==> config.mk <==
export PLATFORM = asap7
export DESIGN_NAME = bus_master_if
export DESIGN_NICKNAME = d
export VERILOG_FILES = /design/src/rtl/bus_master_if.sv
export SDC_FILE = /design/constraint.sdc
export NUM_CORES = 1
export LEC_CHECK = 0
export BUFFER_PORTS_ARGS = -buffer_cell BUFx2_ASAP7_75t_R
export CORE_MARGIN = 3
export CORE_UTILIZATION = 35
export CORNER = TC
export DETAILED_ROUTE_END_ITERATION = 7
export SLEW_MARGIN = 20
export SYNTH_ARGS = -nofsm -noshare
export SYNTH_HDL_FRONTEND = slang
export SYNTH_SLANG_ARGS = --single-unit
==> constraint.sdc <==
# times in ps, capacitances in fF
create_clock -name clk -period 350 [get_ports clk]
set_input_delay 105 -clock clk [delete_from_list [all_inputs] [get_ports clk]]
set_output_delay 105 -clock clk [all_outputs]
set_load 1 [all_outputs]
==> src/rtl/bus_master_if.sv <==
// Per-core bus master: holds one load/store from the core pipeline, requests the
// systembus, waits for grant (and read latency), then pulses cpu_done.
module bus_master_if #(
    parameter int WIDTH       = 8,
    parameter int MEM_LATENCY = 1
) (
    input  logic             clk,
    input  logic             reset,
    input  logic             cpu_memread,
    input  logic             cpu_memwrite,
    input  logic [WIDTH-1:0] cpu_adr,
    input  logic [WIDTH-1:0] cpu_writedata,
    output logic [WIDTH-1:0] cpu_readdata,
    output logic             cpu_stall,
    output logic             cpu_done,
    output logic             request,
    input  logic             grant,
    output logic [WIDTH-1:0] adr,
    output logic [WIDTH-1:0] writedata,
    output logic             memwrite,
    input  logic [WIDTH-1:0] memdata
);

    typedef enum logic [1:0] {
        IDLE = 2'd0,
        REQ  = 2'd1,
        WAIT = 2'd2,
        DONE = 2'd3
    } state_t;

    localparam logic [3:0] LAT_LOAD = 4'(MEM_LATENCY);

    state_t           state_q, state_d;
    logic             op_write_q, op_write_d;
    logic [WIDTH-1:0] adr_q, adr_d;
    logic [WIDTH-1:0] writedata_q, writedata_d;
    logic [WIDTH-1:0] readdata_q, readdata_d;
    logic [3:0]       cnt_q, cnt_d;
    logic             request_q, request_d;
    logic             done_q, done_d;

    // State and datapath registers with synchronous reset.
    always_ff @(posedge clk) begin
        if (reset) begin
            state_q     <= IDLE;
            op_write_q  <= 1'b0;
            adr_q       <= '0;
            writedata_q <= '0;
            readdata_q  <= '0;
            cnt_q       <= 4'd0;
            request_q   <= 1'b0;
            done_q      <= 1'b0;
        end else begin
            state_q     <= state_d;
            op_write_q  <= op_write_d;
            adr_q       <= adr_d;
            writedata_q <= writedata_d;
            readdata_q  <= readdata_d;
            cnt_q       <= cnt_d;
            request_q   <= request_d;
            done_q      <= done_d;
        end
    end

    // Next-state, access latching, latency counting and read capture.
    always_comb begin
        state_d     = state_q;
        op_write_d  = op_write_q;
        adr_d       = adr_q;
        writedata_d = writedata_q;
        readdata_d  = readdata_q;
        cnt_d       = cnt_q;
        case (state_q)
            IDLE: begin
                if (cpu_memread || cpu_memwrite) begin
                    adr_d       = cpu_adr;
                    writedata_d = cpu_writedata;
                    op_write_d  = cpu_memwrite;
                    state_d     = REQ;
                end else begin
                    state_d = IDLE;
                end
            end
            REQ: begin
                if (grant) begin
                    if (op_write_q) begin
                        state_d = DONE;
                    end else begin
                        cnt_d   = LAT_LOAD;
                        state_d = WAIT;
                    end
                end else begin
                    state_d = REQ;
                end
            end
            WAIT: begin
                // Losing grant here restarts the whole latency on the next win.
                if (grant) begin
                    cnt_d = cnt_q - 4'd1;
                    if (cnt_q == 4'd1) begin
                        readdata_d = memdata;
                        state_d    = DONE;
                    end else begin
                        state_d = WAIT;
                    end
                end else begin
                    state_d = REQ;
                end
            end
            DONE: begin
                state_d = IDLE;
            end
            default: begin
                state_d = IDLE;
            end
        endcase
        request_d = (state_d == REQ) || (state_d == WAIT);
        done_d    = (state_d == DONE);
    end

    // Combinational outputs: stall and the single-cycle write strobe.
    always_comb begin
        cpu_stall = 1'b0;
        memwrite  = 1'b0;
        case (state_q)
            IDLE: begin
                cpu_stall = cpu_memread | cpu_memwrite;
            end
            REQ: begin
                cpu_stall = 1'b1;
                memwrite  = grant & op_write_q;
            end
            WAIT: begin
                cpu_stall = 1'b1;
            end
            DONE: begin
                cpu_stall = 1'b0;
            end
            default: begin
                cpu_stall = 1'b0;
                memwrite  = 1'b0;
            end
        endcase
    end

    assign request      = request_q;
    assign cpu_done     = done_q;
    assign cpu_readdata = readdata_q;
    assign adr          = adr_q;
    assign writedata    = writedata_q;

endmodule

# == After elaboration in Yosys (flattened, before gate mapping) ==
# Index checks and enable logic that the tools add are counted.
# word_totals
in_bits,29
regBits,33
output_inout_bits,28
wordCells,41
# op_classes
n_mux,12
n_reduce_logical,8
n_eq_ne,10
add_sub_neg,1
bitwise_logic,2
# ops
op,n
$mux 4,3
$eq 2x2->1 const B,4
$pmux 2 s4,1
$pmux 4 s2,1
$ne 2x2->1 const B,3
$eq 2x1->1 const B,2
$eq 4x1->1 const B,1
$mux 1,4
$mux 2,2
$reduce_and 4->1,1
$sub 4x1->4 const B,1
$pmux 1 s3,1
$reduce_and 3->1,1
$logic_not 2->1,1
$logic_or 1x1->1,2
$reduce_and 2->1,1
$reduce_bool 2->1,1
$reduce_or 2->1,1
$and 1x1->1,1
$or 1x1->1,1

# == Depth between registers and ports, before layout ==
# Gate-level depths: netlist of run 1.
# depth
depth_word,6
depth_mapped,7
mapped_depth_nobuf,5

# == Least setup slack after synthesis of run 1 ==
# Ideal clock, no wire load.
# synth_timing
path_kind,input to output
startpoint,input port cpu_memread
endpoint,output port cpu_stall
path_buffers,0
t_required_ps,245.0
arrival_ps,188.9
setup_slack_ps,56.1
cell_stages,3
path_cell_list,OAI21x1 > INVx2 > OR3x1
# synth_via
elab_chain_len,2
# synth_lines
element,line_no,text
"start, declared",9,"input logic cpu_memread,"
$or 1x1->1,127,cpu_stall = cpu_memread | cpu_memwrite;
$pmux 1 s3,125,case (state_q)
"end, declared",14,"output logic cpu_stall,"
# Every way passes these cells.

# == Worst setup path in the final report of run 1 ==
# layout_timing
startpoint,register state_q[1]
endpoint,output port cpu_stall
# layout_via
elab_chain_len,3
word_cells_on_any_way,6
classes_between,3 x eq/ne; 1 x mux; 2 x reduce/logical
# layout_lines
element,line_no,text
"start, declared",33,"state_t state_q, state_d;"
"start signal, assigned",54,state_q <= state_d;
$eq 2x2->1 / $eq 2x1->1 (equally long branches),125,
$reduce_or 2->1 (no line),-,
$pmux 1 s3 *,125,
# Mark *: on every way between the ends. The rest lies on a longest branch, timed or not.

==> reports/results.env, run 1 <==
DETAILROUTE.VIA_COUNT=1467
CLOCK_TREE_FROM_TRITONCTS='done'
WL_UM=500
CRITICAL_PATH.ENDPOINT_TYPE='output pin'
CTS_POST_SETUP_BUFFERS_INSERTED=0
AVGVIACOUNTPERCELL=5.413
ANTENNADIODECOUNT=0
ARRIVAL_WORST_ENDPOINT_PS=227
COMBINED_GLOBAL_ROUTE_UTILIZATION_OF_ALL_METAL_LAYERS=0.03254
NUM_IO_PINS=57
PATH_MAX_FANOUT=5
YOSYS_WARNINGS=1
FINAL-SETUP-VIOL-COUNT=0
DISTINCT_CELL_TYPE_COUNT_OF_THE_SYNTHESIZED_NETLIST=20
REPORT.FINAL.SLEW_VIOL_COUNT=0
GRT_MAX_DEGREE=21
WORST_SKEW_PAIR.LATE_LATENCY_PS=49
SYNTH_TOP_CELL_BY_AREA='DFFHQNx1_ASAP7_75t_R'
DOMINANT_CELL_BY_COUNT_IN_THE_SYNTHESIZED_NETLIST='DFFHQNx1_ASAP7_75t_R'
WIRE_LENGTH_OF_THE_FIRST_GLOBAL_ROUTING_PASS_UM=733
FINAL-HOLD-VIOLATION-COUNT=0
CLKTRANSATPATHREGS_PS=28
CTSRESIZECOUNT=0
POWER_DENSITY_nW_PER_UM2=9379
LAYOUT_MIN_CYCLE_TIME_PS=332.1
INITIALDRTVIOLATIONCOUNT=56
HP-CLASS='in2reg'
GRT_SETUP_UNREPAIRED='no'
HTREE_LEVELS=2
DETAIL-ROUTE-ANTENNA-NETS=0
FIN_WS_PS=17.91
DETAILED_PLACE_HPWL_UM=405.6
PLACE.GP.CONGESTION=0.4954
YS_SEQ_AREA_FRAC=0.4748
MAX_CAP_VIOLATIONS=0
CTSROOTBUFFERMASTER='BUFx2_ASAP7_75t_R'
POSTSYNTHCELLCOUNT=157
TOTAL_LEAKAGE_POWER_nW=22.88
MIN_DELAY_PATH_DEPTH=2
DRIVE_ABOVE_1_SHARE=0.5714
START_UTIL=0.3677
STATUS='finished clean'
CLOCK_SINKS=33
WORSTSETUPPATHTYPE='reg2out'
FLOORPLAN.DIE.WIDTH_UM=13.61
SEQCELLAREA_UM2=9.623
DP.CELLS=263
WORSTSETUPSTARTPOINTTYPE='register'
DETAILED_ROUTE_DRC_ERROR_COUNT=0
DIE_Y_UM=13.61
SYNTH.FF_LATCH_COUNT=33
DRT_FIRST_PASS_ITERS=3
MAX-VDD-IR-DROP_uV=1509
PLACE.PORT_BUFFERS=56
HOLDBUFCOUNTCTS=0
DIE_AREA_UM2=185.2
FILLCELLCOUNT=320
POSTSYNTH.TOPFLOPCELL='DFFHQNx1_ASAP7_75t_R'
GRT_PASS1_VIAS=1408
SYN-CELL-AREA_UM2=20.27
FIN_CRIT_SH=0.9488
NETLIST_TOP_CELLS_COUNT='DFFHQNx1_ASAP7_75t_R, INVx1_ASAP7_75t_R, OA211x2_ASAP7_75t_R'
TIGHTEST_SLEW_PS=111.5
SETUP_SKEW_PS=3.390
POST-SYNTH-TOP-AREA-FRACTION=0.4748
RELSLEWSLACK=0.6517
POSTSYNTHNETCOUNT=186
PRE_CTS_SLACK_PS=40.89
NUM_ROWS=27
FIN_HOLD_WS_PS=64.64
FINAL_SETUP_TNS_PS=0
FIN_CELLS=271
WORSTREGTOREGCELLS=6
FIN_NETS=245
CORE-AREA_UM2=55.11
MULTI_INPUT_AREA_UM2=8.340
LAYOUT-AREA-OVERHEAD-VS-SYNTH_PCT=28.35
GRT.OVERFLOW.TOTAL=0
SYN-MEAN-INSTANCE-AREA_UM2=0.1291
TIMING.FMAX_GHz=3.011
WORST-ENDPOINT-REQUIRED_PS=245
SYNTH_TOP_CELLS_BY_AREA='DFFHQNx1_ASAP7_75t_R, OA211x2_ASAP7_75t_R, INVx1_ASAP7_75t_R'
CTS-ROOT-TO-SINK-BUFFERS=2
WL_PER_CELL_UM=1.845
POSTSYNTH.ASYNCRESETSHARE=0
CTS_BUFFER_COUNT=5
## cell usage in the layout (no fill, tap or decap), types with 2 or more instances in the layout
cell / instances
OR3x1_ASAP7_75t_R: 3
AND2x2_ASAP7_75t_R: 7
BUFx3_ASAP7_75t_R: 4
INVx1_ASAP7_75t_R: 32
BUFx2_ASAP7_75t_R: 64
OR2x2_ASAP7_75t_R: 16
DFFHQNx1_ASAP7_75t_R: 33
OA21x2_ASAP7_75t_R: 4
AND3x1_ASAP7_75t_R: 4
NAND2x1_ASAP7_75t_R: 12
NOR2x1_ASAP7_75t_R: 3
AOI21x1_ASAP7_75t_R: 2
OA211x2_ASAP7_75t_R: 27
## report_power, final
group	total (mW)	leakage, nW	switching, mW	internal, mW
clock	0.0575	0.546	0.0346	0.0229
sequential	0.129	7.40	0.00437	0.125
combinational	0.0573	14.9	0.0253	0.0320
total	0.244	22.9	0.0642	0.180
## path summary, 6_finish.rpt
kind         startpoint              end  slack (ps)
min reg2reg      adr[4]           adr[4]          75
max          state_q[1]        cpu_stall          18
min               reset       op_write_q          65
max reg2reg    cnt_q[1]  cpu_readdata[7]         101
## state kept, by name, indices dropped and copies added, names as in the netlist
| name | count |
|---|---|
| request | 1 |
| cpu_done | 1 |
| state_q | 2 |
| cpu_readdata | 8 |
| cnt_q | 4 |
| writedata | 8 |
| op_write_q | 1 |
| adr | 8 |
## layout make-up
| class | count | area share |
|---|---|---|
| sequential | 33 | 0.3700 |
| inverter | 33 | 0.05605 |
| timing repair buffer | 60 | 0.1704 |
| clock buffer | 8 | 0.02242 |
| tap | 54 | 0.06054 |
| multi-input combinational | 83 | 0.3206 |
## cell families (layout without fill, tap and decap cells)
logic type,Yosys count,in the layout,share of synthesized area
xor+xnor,1,1,0.007914
flops,33,33,0.4748
buf+inv,41,101,0.1137
compound gates,36,36,0.2043
simple gates,46,46,0.1993
## worst max-delay path: stages, from the launching register on
cell	delay [ps]
DFFHQNx1_ASAP7_75t_R	69
AND2x2_ASAP7_75t_R	34
OAI21x1_ASAP7_75t_R	12
INVx2_ASAP7_75t_R	10
OR3x1_ASAP7_75t_R	30
BUFx2_ASAP7_75t_R	22
## per-layer routing
metal	track usage	routed length, um	vias to the layer above
M3	0.04677	169	86
M5	0.01782	48	4
M2	0.05964	172	722
M4	0.04048	109	32
M6	0	0	2
M7	0	0	-
M1	-	-	621
## through the flow
step / total power [mW] / util / instance area (um^2)
5_1_grt: 0.2527 / 0.4720 / 26.01
2_1_floorplan: 0.1726 / - / 20.27
6_report: 0.2440 / 0.4720 / 26.01
3_3_place_gp: 0.1923 / 0.4614 / 25.43
3_5_place_dp: 0.1923 / 0.4614 / 25.43
4_1_cts: 0.2465 / 0.4720 / 26.01
Power figures use the tool's default switching activity.
==> run 2: changes to the inputs <==
--- a/config.mk
+++ b/config.mk
@@ -10,6 +10,7 @@
 export CORE_UTILIZATION = 35
 export CORNER = TC
 export DETAILED_ROUTE_END_ITERATION = 7
+export GPL_TIMING_DRIVEN = 0
 export SLEW_MARGIN = 20
 export SYNTH_ARGS = -nofsm -noshare
 export SYNTH_HDL_FRONTEND = slang
==> run 2 against run 1 <==
Effect of this change: via count fell by 0.61%; register-to-register slack got worse by 5 ps; critical path depth did not move; flip-flop and latch count did not move.
==> reports/results.env, run 2 (same netlist as run 1, synthesis figures left out) <==
DRIVE_ABOVE_1_SHARE=0.5811
CLKTRANSATPATHREGS_PS=29
CTS_BUFFER_COUNT=5
DETAILED_PLACE_HPWL_UM=410.3
CRITICAL_PATH.ENDPOINT_TYPE='output pin'
GRT_PASS1_VIAS=1362
TIMING.FMAX_GHz=2.996
FINAL-HOLD-VIOLATION-COUNT=0
SUM_OF_M4_WIRE_SEGMENT_LENGTHS_AFTER_DETAILED_ROUTING_UM=105
FIN_HOLD_WS_PS=63.68
HTREE_LEVELS=2
DETAILED_ROUTE_DRC_ERROR_COUNT=0
DETAIL-ROUTE-ANTENNA-NETS=0
POWER_DENSITY_nW_PER_UM2=9867
RRSETUPSLACK_PS=96
CTSROOTBUFFERMASTER='BUFx2_ASAP7_75t_R'
ARRIVAL_WORST_ENDPOINT_PS=229
SETUP_SKEW_PS=4.081
PATH_MAX_FANOUT=5
FIN_NETS=250
RELSLEWSLACK=0.8289
INITIALDRTVIOLATIONCOUNT=53
MIN_DELAY_PATH_DEPTH=2
CTS-ROOT-TO-SINK-BUFFERS=2
MOST_FREQUENT_CELLS_IN_THE_LAYOUT='BUFx2_ASAP7_75t_R, DFFHQNx1_ASAP7_75t_R, INVx1_ASAP7_75t_R'
GRTUSAGEM2=0.05972
WL_PER_CELL_UM=1.783
FILLCELLCOUNT=290
WORST_SKEW_PAIR.LATE_LATENCY_PS=50
GRT_MAX_DEGREE=11
STATUS='finished clean'
TOTAL_POWER_mW=0.2651
POST-ROUTE-UTIL=0.4876
HOLD_START='reset'
WORSTSETUPSTARTPOINTTYPE='register'
AVGVIACOUNTPERCELL=5.283
MOST_COMMON_CELL_AFTER_LAYOUT_FILL_AND_TAPS_ASIDE='BUFx2_ASAP7_75t_R'
MAX-VDD-IR-DROP_uV=1926
CORE-AREA_UM2=55.11
PLACE.GP.CONGESTION=0.4993
GRT_SETUP_UNREPAIRED='no'
WORSTSETUPPATHTYPE='reg2out'
NUM_ROWS=27
HP-CLASS='in2reg'
MAX_CAP_VIOLATIONS=0
CLOCK_TREE_FROM_TRITONCTS='done'
START_UTIL=0.3677
FIN_WS_PS=16.26
COMBINED_GLOBAL_ROUTE_UTILIZATION_OF_ALL_METAL_LAYERS=0.03217
FLOORPLAN.DIE.WIDTH_UM=13.61
REG2REG_FROM='cnt_q[1]'
WL_M3_UM=156
DIE_AREA_UM2=185.2
ANTENNADIODECOUNT=0
DETAILROUTE.VIA_COUNT=1458
DIE_Y_UM=13.61
GR-MAX-USAGE-LAYER='M2'
WIRE_LENGTH_OF_THE_FIRST_GLOBAL_ROUTING_PASS_UM=721
WORST-ENDPOINT-REQUIRED_PS=245
NUM_IO_PINS=57
M3_USAGE=0.04331
TIGHTEST_SLEW_PS=54.75
FINAL-SETUP-VIOL-COUNT=0
GRT.OVERFLOW.TOTAL=0
GROUTE.LAYER.M4.USAGE=0.04026
TOTAL_LEAKAGE_POWER_nW=24.68
REPORT.FINAL.SLEW_VIOL_COUNT=0
WL_UM=492
LAYOUT-AREA-OVERHEAD-VS-SYNTH_PCT=32.59
M2_LENGTH_UM=177
PRE_CTS_SLACK_PS=-3.119
TERMINATING_PIN_OF_THE_WORST_HOLD_PATH='op_write_q'
FIN_CRIT_SH=0.9535
DRT_FIRST_PASS_ITERS=3
WORSTREGTOREGCELLS=7
LAYOUT_MIN_CYCLE_TIME_PS=333.7
PLACE.PORT_BUFFERS=55
CLOCK_SINKS=33
TIMING.RR.END='cpu_readdata[7]'
HOLDBUFCOUNTCTS=0
==> run 2: changes by cell type in the layout (fill, tap and decap cells not counted) <==
cell	delta
BUFx3_ASAP7_75t_R	-2
BUFx10_ASAP7_75t_R	+2
BUFx2_ASAP7_75t_R	+3
BUFx12f_ASAP7_75t_R	+1
BUFx6f_ASAP7_75t_R	+1
==> run 2: layout make-up <==
| type | instances | area, um^2 | share of cell area |
|---|---|---|---|
| buffer | 8 | 0.8456 | 0.03147 |
| clock buffer | 8 | 0.8456 | 0.03147 |
| inverter | 33 | 1.458 | 0.05426 |
| multi-input combinational | 83 | 8.340 | 0.3104 |
| sequential | 33 | 9.623 | 0.3581 |
| tap | 54 | 1.575 | 0.05860 |
| timing repair buffer | 57 | 4.184 | 0.1557 |
==> run 2: worst max-delay path by stage <==
stage                             from         to  slack [ps]  depth (start not counted)
final                       state_q[1]  cpu_stall          16                          5
after global routing        state_q[1]  cpu_stall           3                          5
after CTS                   state_q[1]  cpu_stall          12                          5
after detailed placement  cpu_memwrite  cpu_stall          -3                          5
after global placement    cpu_memwrite  cpu_stall          -5                          5
after floorplan            cpu_memread  cpu_stall          56                          3
==> run 2: repair_timing <==
action / in CTS / in global routing
gates resized for setup: 0 / 0
setup buffers: 2 / 0
setup endpoints to repair: 1 / 0
==> run 2: per-stage QoR <==
| step | setup TNS (ps) | cell area [um^2] | cells |
|---|---|---|---|
| 3_5_place_dp | -3.119 | 25.85 | 266 |
| 3_3_place_gp | -4.626 | 25.85 | 266 |
| 5_1_grt | 0 | 26.87 | 276 |
| 2_1_floorplan | 0 | 20.27 | 157 |
| 6_report | 0 | 26.87 | 276 |
| 4_1_cts | 0 | 26.87 | 276 |
==> run 2: where the power goes <==
| part | internal, mW | total [mW] | switching, mW |
|---|---|---|---|
| clock network | 0.0411 | 0.0773 | 0.0362 |
| logic | 0.0331 | 0.0587 | 0.0256 |
| registers | 0.125 | 0.129 | 0.00436 |
==> run 2: routing by layer <==
layer	part of all wire	vias to the layer above
M5	0.11	0
M7	0	-
M1	-	631
M3	0.32	78
M4	0.21	32
M2	0.36	717
M6	0	0
==> run 2: worst max-delay path: stages (launching register included) <==
cell                  delay, ps
DFFHQNx1_ASAP7_75t_R         68
AND2x2_ASAP7_75t_R           35
OAI21x1_ASAP7_75t_R          12
INVx2_ASAP7_75t_R            11
OR3x1_ASAP7_75t_R            30
BUFx2_ASAP7_75t_R            22
==> run 3: changes to the inputs <==
--- a/config.mk
+++ b/config.mk
@@ -5,11 +5,12 @@
 export SDC_FILE = /design/constraint.sdc
 export NUM_CORES = 1
 export LEC_CHECK = 0
-export BUFFER_PORTS_ARGS = -buffer_cell BUFx2_ASAP7_75t_R
+export ABC_AREA = 1
 export CORE_MARGIN = 3
 export CORE_UTILIZATION = 35
 export CORNER = TC
 export DETAILED_ROUTE_END_ITERATION = 7
+export DONT_BUFFER_PORTS = 1
 export GPL_TIMING_DRIVEN = 0
 export SLEW_MARGIN = 20
 export SYNTH_ARGS = -nofsm -noshare
==> run 3 against run 2 <==
Effect of this change: die area increased by 7.8%; fmax decreased by 1.2%; design area decreased by 4.2%; wire length increased by 6.5%; utilization decreased by 8.2 points; critical path depth decreased by 2; first-iteration DRC count decreased by 87%; via count decreased by 0.48%.
==> reports/results.env, run 3 <==
STATUS='finished clean'
START_UTIL=0.3651
HTREE_LEVELS=2
TOTAL_LEAKAGE_POWER_nW=22.18
SYN-CELL-AREA_UM2=23.15
DIE_AREA_UM2=199.7
LAYOUT_MIN_CYCLE_TIME_PS=337.7
CTSROOTBUFFERMASTER='BUFx2_ASAP7_75t_R'
WORST-ENDPOINT-REQUIRED_PS=245
POSTSYNTHNETCOUNT=213
CRITICAL_PATH.ENDPOINT_TYPE='output pin'
FIN_CRIT_SH=0.9648
TIMING.FMAX_GHz=2.961
GRT_SETUP_UNREPAIRED='no'
POWER_DENSITY_nW_PER_UM2=9751
CP_CELL_SEQUENCE='NAND2x1 > NOR2x2 > AND2x2'
CLKTRANSATPATHREGS_PS=34
NUM_IO_PINS=57
RELSLEWSLACK=0.8122
DIE_Y_UM=14.13
GRT_MAX_DEGREE=11
AVGVIACOUNTPERCELL=5.781
POSTSYNTH.ASYNCRESETSHARE=0
CRITICAL_PATH_S_SLOWEST_CELL='DFFHQNx1_ASAP7_75t_R'
WORSTSETUPPATHTYPE='reg2out'
SLOWEST_DELAY_PS=78
POSTSYNTHCELLCOUNT=184
M2_LENGTH_UM=185
MOST_COMMON_CELL_AFTER_LAYOUT_FILL_AND_TAPS_ASIDE='OA21x2_ASAP7_75t_R'
DETAIL-ROUTE-ANTENNA-NETS=0
NUM_ROWS=29
TOTAL_POWER_mW=0.2509
CLOCK_SINKS=33
LAYOUT-AREA-OVERHEAD-VS-SYNTH_PCT=11.15
MOST_FREQUENT_CELLS_IN_THE_LAYOUT='OA21x2_ASAP7_75t_R, INVx1_ASAP7_75t_R, DFFHQNx1_ASAP7_75t_R'
SETUP_SKEW_PS=4.319
FLOORPLAN.DIE.WIDTH_UM=14.13
PLACE.PORT_BUFFERS=0
SYN-MEAN-INSTANCE-AREA_UM2=0.1258
FINAL-HOLD-VIOLATION-COUNT=0
INITIALDRTVIOLATIONCOUNT=7
POST-ROUTE-UTIL=0.4057
RRSETUPSLACK_PS=107
DETAILED_ROUTE_DRC_ERROR_COUNT=0
WL_M3_UM=210
WL_UM=524
POSTSYNTH.TOPFLOPCELL='DFFHQNx1_ASAP7_75t_R'
TIGHTEST_SLEW_PS=60.11
SYNTH_TOP_CELLS_BY_AREA='DFFHQNx1_ASAP7_75t_R, OA21x2_ASAP7_75t_R, AOI21x1_ASAP7_75t_R'
DRT_FIRST_PASS_ITERS=2
YOSYS_WARNINGS=1
SUM_OF_M4_WIRE_SEGMENT_LENGTHS_AFTER_DETAILED_ROUTING_UM=64
DISTINCT_CELL_TYPE_COUNT_OF_THE_SYNTHESIZED_NETLIST=21
GRT_PASS1_VIAS=1436
PATH_MAX_FANOUT=5
GRT.OVERFLOW.TOTAL=0
WORST_SKEW_PAIR.LATE_LATENCY_PS=51
CLOCK_TREE_FROM_TRITONCTS='done'
CTS-ROOT-TO-SINK-BUFFERS=2
PLACE.GP.CONGESTION=0.5100
ARRIVAL_WORST_ENDPOINT_PS=233
WIRE_LENGTH_OF_THE_FIRST_GLOBAL_ROUTING_PASS_UM=778
YS_SEQ_AREA_FRAC=0.4156
COMBINED_GLOBAL_ROUTE_UTILIZATION_OF_ALL_METAL_LAYERS=0.03236
MAX-VDD-IR-DROP_uV=1920
ANTENNADIODECOUNT=0
FIN_NETS=222
DETAILED_PLACE_HPWL_UM=425.9
DRIVE_ABOVE_1_SHARE=0.4041
FINAL-SETUP-VIOL-COUNT=0
DOMINANT_CELL_BY_COUNT_IN_THE_SYNTHESIZED_NETLIST='OA21x2_ASAP7_75t_R'
FINAL_SETUP_TNS_PS=0
SYNTH_TOP_CELL_BY_AREA='DFFHQNx1_ASAP7_75t_R'
NETLIST_TOP_CELLS_COUNT='OA21x2_ASAP7_75t_R, INVx1_ASAP7_75t_R, DFFHQNx1_ASAP7_75t_R'
CTS_BUFFER_COUNT=5
MAX_CAP_VIOLATIONS=0
SYNTH.FF_LATCH_COUNT=33
DETAILROUTE.VIA_COUNT=1451
HP-CLASS='in2reg'
HOLDBUFCOUNTCTS=0
WORSTSETUPSTARTPOINTTYPE='register'
POST-SYNTH-TOP-AREA-FRACTION=0.4156
WL_PER_CELL_UM=2.088
CORE-AREA_UM2=63.42
REPORT.FINAL.SLEW_VIOL_COUNT=0
run 3: changes by cell type in the layout (fill, tap and decap cells not counted), moves of 4 or more:
cell and change:
BUFx2_ASAP7_75t_R -59, AND3x1_ASAP7_75t_R +4, OA21x2_ASAP7_75t_R +37, OA211x2_ASAP7_75t_R -27, NAND2x2_ASAP7_75t_R +4, OAI21x1_ASAP7_75t_R +6
OR2x2_ASAP7_75t_R -16, AOI21x1_ASAP7_75t_R +14, INVx2_ASAP7_75t_R +4
run 3: worst paths after layout:
check | from | endpoint | cells after the start
worst min register to register | cpu_readdata[3] | cpu_readdata[3] | 2
worst max register to register | state_q[1] | cpu_readdata[7] | 6
worst min-delay path | cpu_writedata[7] | writedata[7] | 1
worst max-delay path | state_q[1] | memwrite | 3
run 3: logic make-up (layout without fill, tap and decap cells):
logic type | Yosys count | after routing | synth area share
flip-flops | 33 | 33 | 0.4156
AND/OR/NAND/NOR | 36 | 36 | 0.1543
AO/OA/AOI/OAI | 67 | 67 | 0.3111
buffers and inverters | 48 | 57 | 0.1190
run 3: power breakdown:
part	total, mW	switching [mW]	internal (mW)	leakage [nW]
clock network	0.0659	0.0381	0.0277	0.725
registers	0.128	0.00425	0.123	7.44
logic	0.0574	0.0328	0.0246	14.0
total	0.251	0.0752	0.176	22.2
run 3: area by class of cell:
| class | count | area (um^2) |
|---|---|---|
| inverter | 41 | 1.954 |
| clock inverter | 1 | 0.07290 |
| clock buffer | 6 | 0.5686 |
| sequential | 33 | 9.637 |
| timing repair buffer | 2 | 0.1750 |
| buffer | 7 | 0.8019 |
| multi-input combinational | 103 | 10.83 |
| fill | 306 | 37.69 |
| tap | 58 | 1.691 |
run 3: timing repair:
item	4_1_cts	5_1_grt
resized for setup	2	0
setup buffers	1	1
pin swaps	0	0
endpoints found under the hold margin	0	0
setup endpoints to repair	2	1
run 3: worst max-delay path, delay by kind of cell (launching register included):
kind,cells,cell delay (ps)
flip-flops,1,78
AND/OR/NAND/NOR,3,103
run 3: per-layer routing:
metal / GRT usage / share of wire
M3: 0.05381 / 0.40
M6: 0 / 0
M7: 0 / 0
M2: 0.05980 / 0.35
M5: 0.02770 / 0.12
M4: 0.02044 / 0.12
run 3: stage by stage:
step                      std cells  instance area, um^2  hold slack (ps)  setup slack [ps]
after floorplan                 184                23.15            70.32             47.94
after global placement          242                24.84            71.91             29.30
after detailed placement        242                24.84            72.59             28.54
after CTS                       250                25.65            52.30             7.041
after global routing            251                25.73            50.08             1.890
final                           251                25.73            54.16             12.33
